File: src/rtl/scan_decoder_pkg.sv
// scan_decoder_pkg: shared encodings for the scan decoder.
//   MODE_DIRECT / MODE_SCAN : values of the mode input.
//   state_e                 : scan FSM states (2-bit).
package scan_decoder_pkg;

    localparam logic MODE_DIRECT = 1'b0;
    localparam logic MODE_SCAN   = 1'b1;

    typedef enum logic [1:0] {
        S_IDLE  = 2'd0,
        S_DWELL = 2'd1,
        S_BLANK = 2'd2
    } state_e;

endpackage

File: src/rtl/scan_decoder_if.sv
// scan_decoder_if: control inputs and decoded outputs of scan_decoder.
//   master: drives en_n, mode, sel, scan_last; observes d_out, cur_idx, step, wrap.
//   slave : the decoder side.
interface scan_decoder_if #(
    parameter int SEL_W = 2
);
    localparam int N_OUT = 2**SEL_W;

    logic             en_n;
    logic             mode;
    logic [SEL_W-1:0] sel;
    logic [SEL_W-1:0] scan_last;
    logic [N_OUT-1:0] d_out;
    logic [SEL_W-1:0] cur_idx;
    logic             step;
    logic             wrap;

    modport master (
        output en_n, mode, sel, scan_last,
        input  d_out, cur_idx, step, wrap
    );

    modport slave (
        input  en_n, mode, sel, scan_last,
        output d_out, cur_idx, step, wrap
    );

endinterface

File: src/rtl/scan_decoder_onehot_dec.sv
// onehot_dec: combinational SEL_W -> 2**SEL_W one-hot decoder.
//   en  : active-high enable; 0 forces all outputs low.
//   sel : index to decode.
//   y   : one-hot result (active high).
module onehot_dec #(
    parameter  int SEL_W = 2,
    localparam int N_OUT = 2**SEL_W
) (
    input  logic             en,
    input  logic [SEL_W-1:0] sel,
    output logic [N_OUT-1:0] y
);

    assign y = en ? (N_OUT'(1) << sel) : '0;

endmodule

File: src/rtl/scan_decoder.sv
// scan_decoder: registered n-to-2^n decoder with active-low enable, selectable
// output polarity, and an auto-scan mode that walks a one-hot output across
// indices 0..scan_last with DIV dwell cycles and BLANK all-inactive cycles each.
//   clk, rst : clock, synchronous active-high reset.
//   bus      : en_n, mode, sel, scan_last in; d_out, cur_idx, step, wrap out.
module scan_decoder
    import scan_decoder_pkg::*;
#(
    parameter int SEL_W      = 2,
    parameter int ACTIVE_LOW = 1,
    parameter int DIV        = 4,
    parameter int BLANK      = 1
) (
    input  logic           clk,
    input  logic           rst,
    scan_decoder_if.slave  bus
);

    localparam int N_OUT = 2**SEL_W;
    localparam int DW_W  = ($clog2(DIV) > 0) ? $clog2(DIV) : 1;
    localparam int BW_W  = ($clog2(BLANK + 1) > 0) ? $clog2(BLANK + 1) : 1;
    localparam logic [DW_W-1:0] DW_LAST = DW_W'(DIV - 1);
    localparam logic [BW_W-1:0] BL_LAST = BW_W'((BLANK > 0) ? BLANK - 1 : 0);

    state_e            state_q, state_d;
    logic [DW_W-1:0]   dwell_cnt_q, dwell_cnt_d;
    logic [BW_W-1:0]   blank_cnt_q, blank_cnt_d;
    logic [SEL_W-1:0]  cur_idx_q, cur_idx_d;
    logic [N_OUT-1:0]  h_q, h_d;
    logic              step_q, step_d;
    logic              wrap_q, wrap_d;

    logic              scan_on, dwell_last, blank_last, adv, dec_en;
    logic [SEL_W-1:0]  next_idx;

    assign scan_on    = ~bus.en_n & (bus.mode == MODE_SCAN);
    assign dwell_last = (dwell_cnt_q == DW_LAST);
    assign blank_last = (blank_cnt_q == BL_LAST);
    // scan_last is sampled only here, so a change lands at the next advance;
    // an index already beyond a lowered limit wraps to 0.
    assign next_idx   = (cur_idx_q >= bus.scan_last) ? '0 : cur_idx_q + SEL_W'(1);
    // Advance after the last dwell cycle (no blanking) or the last blank cycle.
    assign adv = scan_on &
                 (((state_q == S_DWELL) & dwell_last & (BLANK == 0)) |
                  ((state_q == S_BLANK) & blank_last));

    // State register
    always_ff @(posedge clk) begin
        if (rst) begin
            state_q     <= S_IDLE;
            dwell_cnt_q <= '0;
            blank_cnt_q <= '0;
            cur_idx_q   <= '0;
            h_q         <= '0;
            step_q      <= 1'b0;
            wrap_q      <= 1'b0;
        end else begin
            state_q     <= state_d;
            dwell_cnt_q <= dwell_cnt_d;
            blank_cnt_q <= blank_cnt_d;
            cur_idx_q   <= cur_idx_d;
            h_q         <= h_d;
            step_q      <= step_d;
            wrap_q      <= wrap_d;
        end
    end

    // Next-state and dwell/blank counters
    always_comb begin
        state_d     = state_q;
        dwell_cnt_d = dwell_cnt_q;
        blank_cnt_d = blank_cnt_q;
        if (!scan_on) begin
            state_d     = S_IDLE;
            dwell_cnt_d = '0;
            blank_cnt_d = '0;
        end else begin
            case (state_q)
                S_IDLE: begin
                    state_d     = S_DWELL;
                    dwell_cnt_d = '0;
                end
                S_DWELL: begin
                    if (!dwell_last) begin
                        dwell_cnt_d = dwell_cnt_q + DW_W'(1);
                    end else if (BLANK > 0) begin
                        state_d     = S_BLANK;
                        blank_cnt_d = '0;
                    end else begin
                        dwell_cnt_d = '0;
                    end
                end
                S_BLANK: begin
                    if (!blank_last) begin
                        blank_cnt_d = blank_cnt_q + BW_W'(1);
                    end else begin
                        state_d     = S_DWELL;
                        dwell_cnt_d = '0;
                    end
                end
                default: state_d = S_IDLE;
            endcase
        end
    end

    // Outputs: index, pulses, and the one-hot source index
    always_comb begin
        cur_idx_d = cur_idx_q;
        step_d    = adv;
        wrap_d    = adv & (next_idx == '0);
        if (!bus.en_n) begin
            if (bus.mode == MODE_DIRECT)
                cur_idx_d = bus.sel;
            else if (state_q == S_IDLE)
                cur_idx_d = '0;          // scan always restarts at index 0
            else if (adv)
                cur_idx_d = next_idx;
        end
    end

    // Lines are lit in direct mode and while dwelling; blank/idle/disabled are dark.
    assign dec_en = ~bus.en_n & ((bus.mode == MODE_DIRECT) | (state_d == S_DWELL));

    onehot_dec #(.SEL_W(SEL_W)) u_dec (
        .en  (dec_en),
        .sel (cur_idx_d),
        .y   (h_d)
    );

    assign bus.d_out   = (ACTIVE_LOW != 0) ? ~h_q : h_q;
    assign bus.cur_idx = cur_idx_q;
    assign bus.step    = step_q;
    assign bus.wrap    = wrap_q;

endmodule
File: src/flat_wrapper.sv
// flat-port wrapper written by rule: the top's interface ports become plain ports
module scan_decoder_flat import scan_decoder_pkg::*;
#(
    parameter int SEL_W      = 2,
    parameter int ACTIVE_LOW = 1,
    parameter int DIV        = 4,
    parameter int BLANK      = 1
)
  (clk, rst, bus_en_n, bus_mode, bus_sel, bus_scan_last, bus_d_out, bus_cur_idx, bus_step, bus_wrap);
  scan_decoder_if #(.SEL_W(SEL_W)) bus_i ();
  input  logic clk;
  input  logic rst;
  input wire logic [$bits(bus_i.en_n)-1:0] bus_en_n;
  input wire logic [$bits(bus_i.mode)-1:0] bus_mode;
  input wire logic [$bits(bus_i.sel)-1:0] bus_sel;
  input wire logic [$bits(bus_i.scan_last)-1:0] bus_scan_last;
  output wire logic [$bits(bus_i.d_out)-1:0] bus_d_out;
  output wire logic [$bits(bus_i.cur_idx)-1:0] bus_cur_idx;
  output wire logic [$bits(bus_i.step)-1:0] bus_step;
  output wire logic [$bits(bus_i.wrap)-1:0] bus_wrap;
  assign bus_i.en_n = bus_en_n;
  assign bus_i.mode = bus_mode;
  assign bus_i.sel = bus_sel;
  assign bus_i.scan_last = bus_scan_last;
  assign bus_d_out = bus_i.d_out;
  assign bus_cur_idx = bus_i.cur_idx;
  assign bus_step = bus_i.step;
  assign bus_wrap = bus_i.wrap;
  scan_decoder #(.SEL_W(SEL_W), .ACTIVE_LOW(ACTIVE_LOW), .DIV(DIV), .BLANK(BLANK)) u_core (.clk(clk), .rst(rst), .bus(bus_i));
endmodule
File: config.mk
export PLATFORM = asap7
export DESIGN_NAME = scan_decoder_flat
export DESIGN_NICKNAME = d
export VERILOG_FILES = /design/src/rtl/scan_decoder_pkg.sv /design/src/rtl/scan_decoder_if.sv /design/src/rtl/scan_decoder_onehot_dec.sv /design/src/rtl/scan_decoder.sv /design/src/flat_wrapper.sv
export SDC_FILE = /design/constraint.sdc
export NUM_CORES = 1
export LEC_CHECK = 0
export BUFFER_PORTS_ARGS = -buffer_cell BUFx2_ASAP7_75t_R
export CAP_MARGIN = 20
export CORE_AREA = 2 2 6.1 6.3
export CORNER = BC
export DETAILED_ROUTE_END_ITERATION = 8
export DIE_AREA = 0 0 8.1 8.3
export PLACE_DENSITY = 0.77
export SYNTH_ARGS = -nofsm -noshare
export SYNTH_HDL_FRONTEND = slang
export SYNTH_HIERARCHICAL = 1
export SYNTH_MINIMUM_KEEP_SIZE = 0
export SYNTH_SLANG_ARGS = --single-unit
File: constraint.sdc
# times in ps, capacitances in fF
create_clock -name clk -period 430 [get_ports clk]
set_clock_uncertainty 15 [all_clocks]
set_input_delay 86 -clock clk [delete_from_list [all_inputs] [get_ports clk]]
set_output_delay 86 -clock clk [all_outputs]
set_load 1 [all_outputs]
==> reports/results.txt <==
DR vias/cell: 4.89
# rows: 15
Worst setup SP type: primary input
Worst path required time: 437 ps
Switch Pwr: 0.0211 mW
Number of global-route vias before repair: 535
Post-Synthesis Net Count: 75
Post-synthesis simple-gate area fraction: 0.302
Power Density: 8300 nW/um2
Via count: 558
Die area: 67.2 um2
DRC Markers: 0
GRT Total Usage: 0.0270
1st-iter DRT viols: 21
Crit path kind: in -> reg
Max Root-Sink Buffers: 2
Combinational power share: 0.143
Distinct cells, synth: 23
Pre-CTS WS: 152 ps
CP startpoint: bus_mode
Min Tclk post-route: 242 ps
CTS tree: done
Worst-path clk slew: 18 ps
Worst slew pin tran: 39.5 ps
# fillers: 101
LEAKAGE: 6.46 nW
Worst setup EP type: flop
First-pass DRT Iterations: 3
Initial Util: 0.516
Most frequent cells in the layout: BUFx2, INVx1, DFFHQNx1
Global-route wire length before repair: 233 um
Final Max Tran Viols: 0
Main combinational cell family by area after synthesis: simple AND/OR/NAND/NOR gates
Min-Delay Startpoint: u_core/state_q[0]$_SDFF_PP0_
DP HPWL: 117 um
CTS root buf: BUFx2
Slew HR: 0.876
# diodes: 0
Register share of total power: 0.516
Post-route setup slack: 188 ps
CP max FO: 5
Die Y-Extent: 8.30 um
Switching fraction of total power: 0.245
ANT nets after route: 0
Post-synthesis adder-cell area fraction: 0.0157
GP Congestion: 0.505
Max Freq: 4130 MHz
Yosys Warn Count: 34
Hold_buf cts: 0
Largest net degree at the start of global routing: 8
Num CTS Buffers: 3
Worst Hold Class: reg -> reg
Chip width: 8.10 um
XOR/XNOR share of the synthesized area: 0.0192
Post-CTS Resized: 0
Commonest non-fill, non-tap cell in the layout: BUFx2
Synth Area per Inst: 0.125 um2
Worst-Skew Late Latency: 30 ps
Final setup vio count: 0
R2r startpoint: u_core/state_q[0]$_SDFF_PP0_
Peak VDD IR: 2.33 mV
Seq/Total Area, Yosys: 0.419
Max Cap Viol: 0
Clk sink count: 12
Status: finished, final reports clean
GRT Residual Overflow: 0
Wirelength per Cell: 1.22 um
Internal: 0.0650 mW
Core area: 16.2 um2
H-tree Lvls: 1
Compound-Gate Fraction of Synth Area: 0.133
Final Hold Viols: 0
Fin nets: 93
Clock Power Share: 0.340
Detailed Route WL: 139 um
Unrepaired setup endpoints after global routing: false
# Post-CTS Setup Buffers: 0
Register bit total from synthesis: 12
IO Count: 16
CP Data Arrival Time: 250 ps
# port buffers: 15
Share of post-route cells with drive strength above 1: 0.476
Synth Cell Area: 8.35 um2
Syn Inst Count: 67
Period utilization: 0.564
P&R area growth vs syn: 24.1%
Setup TNS: 0 ps
-- final timing paths --
path                                              endpoint  slack (ps)  cells past startpoint
worst min register to register  u_core/bus.step$_SDFF_PP0_          31                      1
worst max-delay path              u_core/h_q[2]$_SDFF_PP0_         188                      9
worst min-delay path            u_core/bus.step$_SDFF_PP0_          31                      1
worst max register to register    u_core/h_q[2]$_SDFF_PP0_         213                      8
-- Yosys cell counts --
library cell,number,share of area
AND3x2,3,0.037
AND3x1,4,0.042
AND2x2,5,0.052
NAND2x1,2,0.021
AOI21x1,1,0.014
AND4x1,1,0.012
OR2x2,3,0.031
AOI211x1,1,0.021
NOR2x1,3,0.031
AO32x1,1,0.014
OAI21x1,1,0.014
MAJx2,1,0.016
XNOR2x2,1,0.019
OA21x2,4,0.049
AND2x4,1,0.017
OR4x2,1,0.014
OR4x1,1,0.012
INVx2,2,0.014
AO21x1,2,0.021
INVx1,12,0.063
OR3x1,3,0.031
DFFHQNx1,12,0.42
BUFx6f,2,0.035
-- kinds of logic (layout without fill, tap and decap cells) --
logic type / count (synthesis) / in the layout
XOR/XNOR: 1 / 1
adder cells (fa/ha/maj): 1 / 1
flip-flops: 12 / 12
buffers and inverters: 16 / 33
AO/OA/AOI/OAI: 10 / 10
AND/OR/NAND/NOR: 27 / 27
-- registers in the layout, summed over array words and instances (netlist names) --
register            count
u_core/bus.cur_idx      2
u_core/bus.step         1
u_core/bus.wrap         1
u_core/dwell_cnt_q      2
u_core/h_q              4
u_core/state_q          2
-- metrics by stage --
stage	utilization	power, mW	area [um2]	hold WS [ps]	cells
2_1_floorplan	-	0.0561	8.35	28.6	67
3_3_place_gp	0.620	0.0581	10.0	30.6	110
3_5_place_dp	0.620	0.0582	10.0	31.1	110
4_1_cts	0.641	0.0864	10.4	31.1	114
5_1_grt	0.641	0.0881	10.4	32.8	114
6_report	0.641	0.0861	10.4	31.0	114
-- cell type report --
class	count	area (um2)	share of cell area
inverters	14	0.642	0.0619
multi-input cells	39	3.92	0.378
clock buffers	4	0.335	0.0323
well taps	30	0.875	0.0844
repair buffers	15	1.09	0.105
flip-flops and latches	12	3.50	0.338
-- critical path, stage by stage --
cell	delay [ps]
BUFx2	14
INVx1	12
OR4x2	39
OA21x2	21
OR2x2	17
AND3x1	18
INVx2	8
AND3x2	20
AND2x2	14
-- layer usage --
layer / vias up / track usage / wire [um]
M5: 0 / 0.0112 / 7
M6: 0 / 0 / 0
M1: 248 / - / -
M7: - / 0 / 0
M3: 20 / 0.0511 / 60
M2: 284 / 0.0472 / 53
M4: 6 / 0.0240 / 18
-- power groups by stage --
| stage | Sequential, mW | Combinational [mW] | Clock (mW) |
|---|---|---|---|
| 2_1_floorplan | 0.0459 | 0.0102 | 0 |
| 3_5_place_dp | 0.0460 | 0.0123 | 0 |
| 3_3_place_gp | 0.0460 | 0.0121 | 0 |
| 4_1_cts | 0.0445 | 0.0123 | 0.0296 |
| 5_1_grt | 0.0445 | 0.0129 | 0.0307 |
| 6_report | 0.0445 | 0.0123 | 0.0293 |
(Power assumes the default switching activity.)
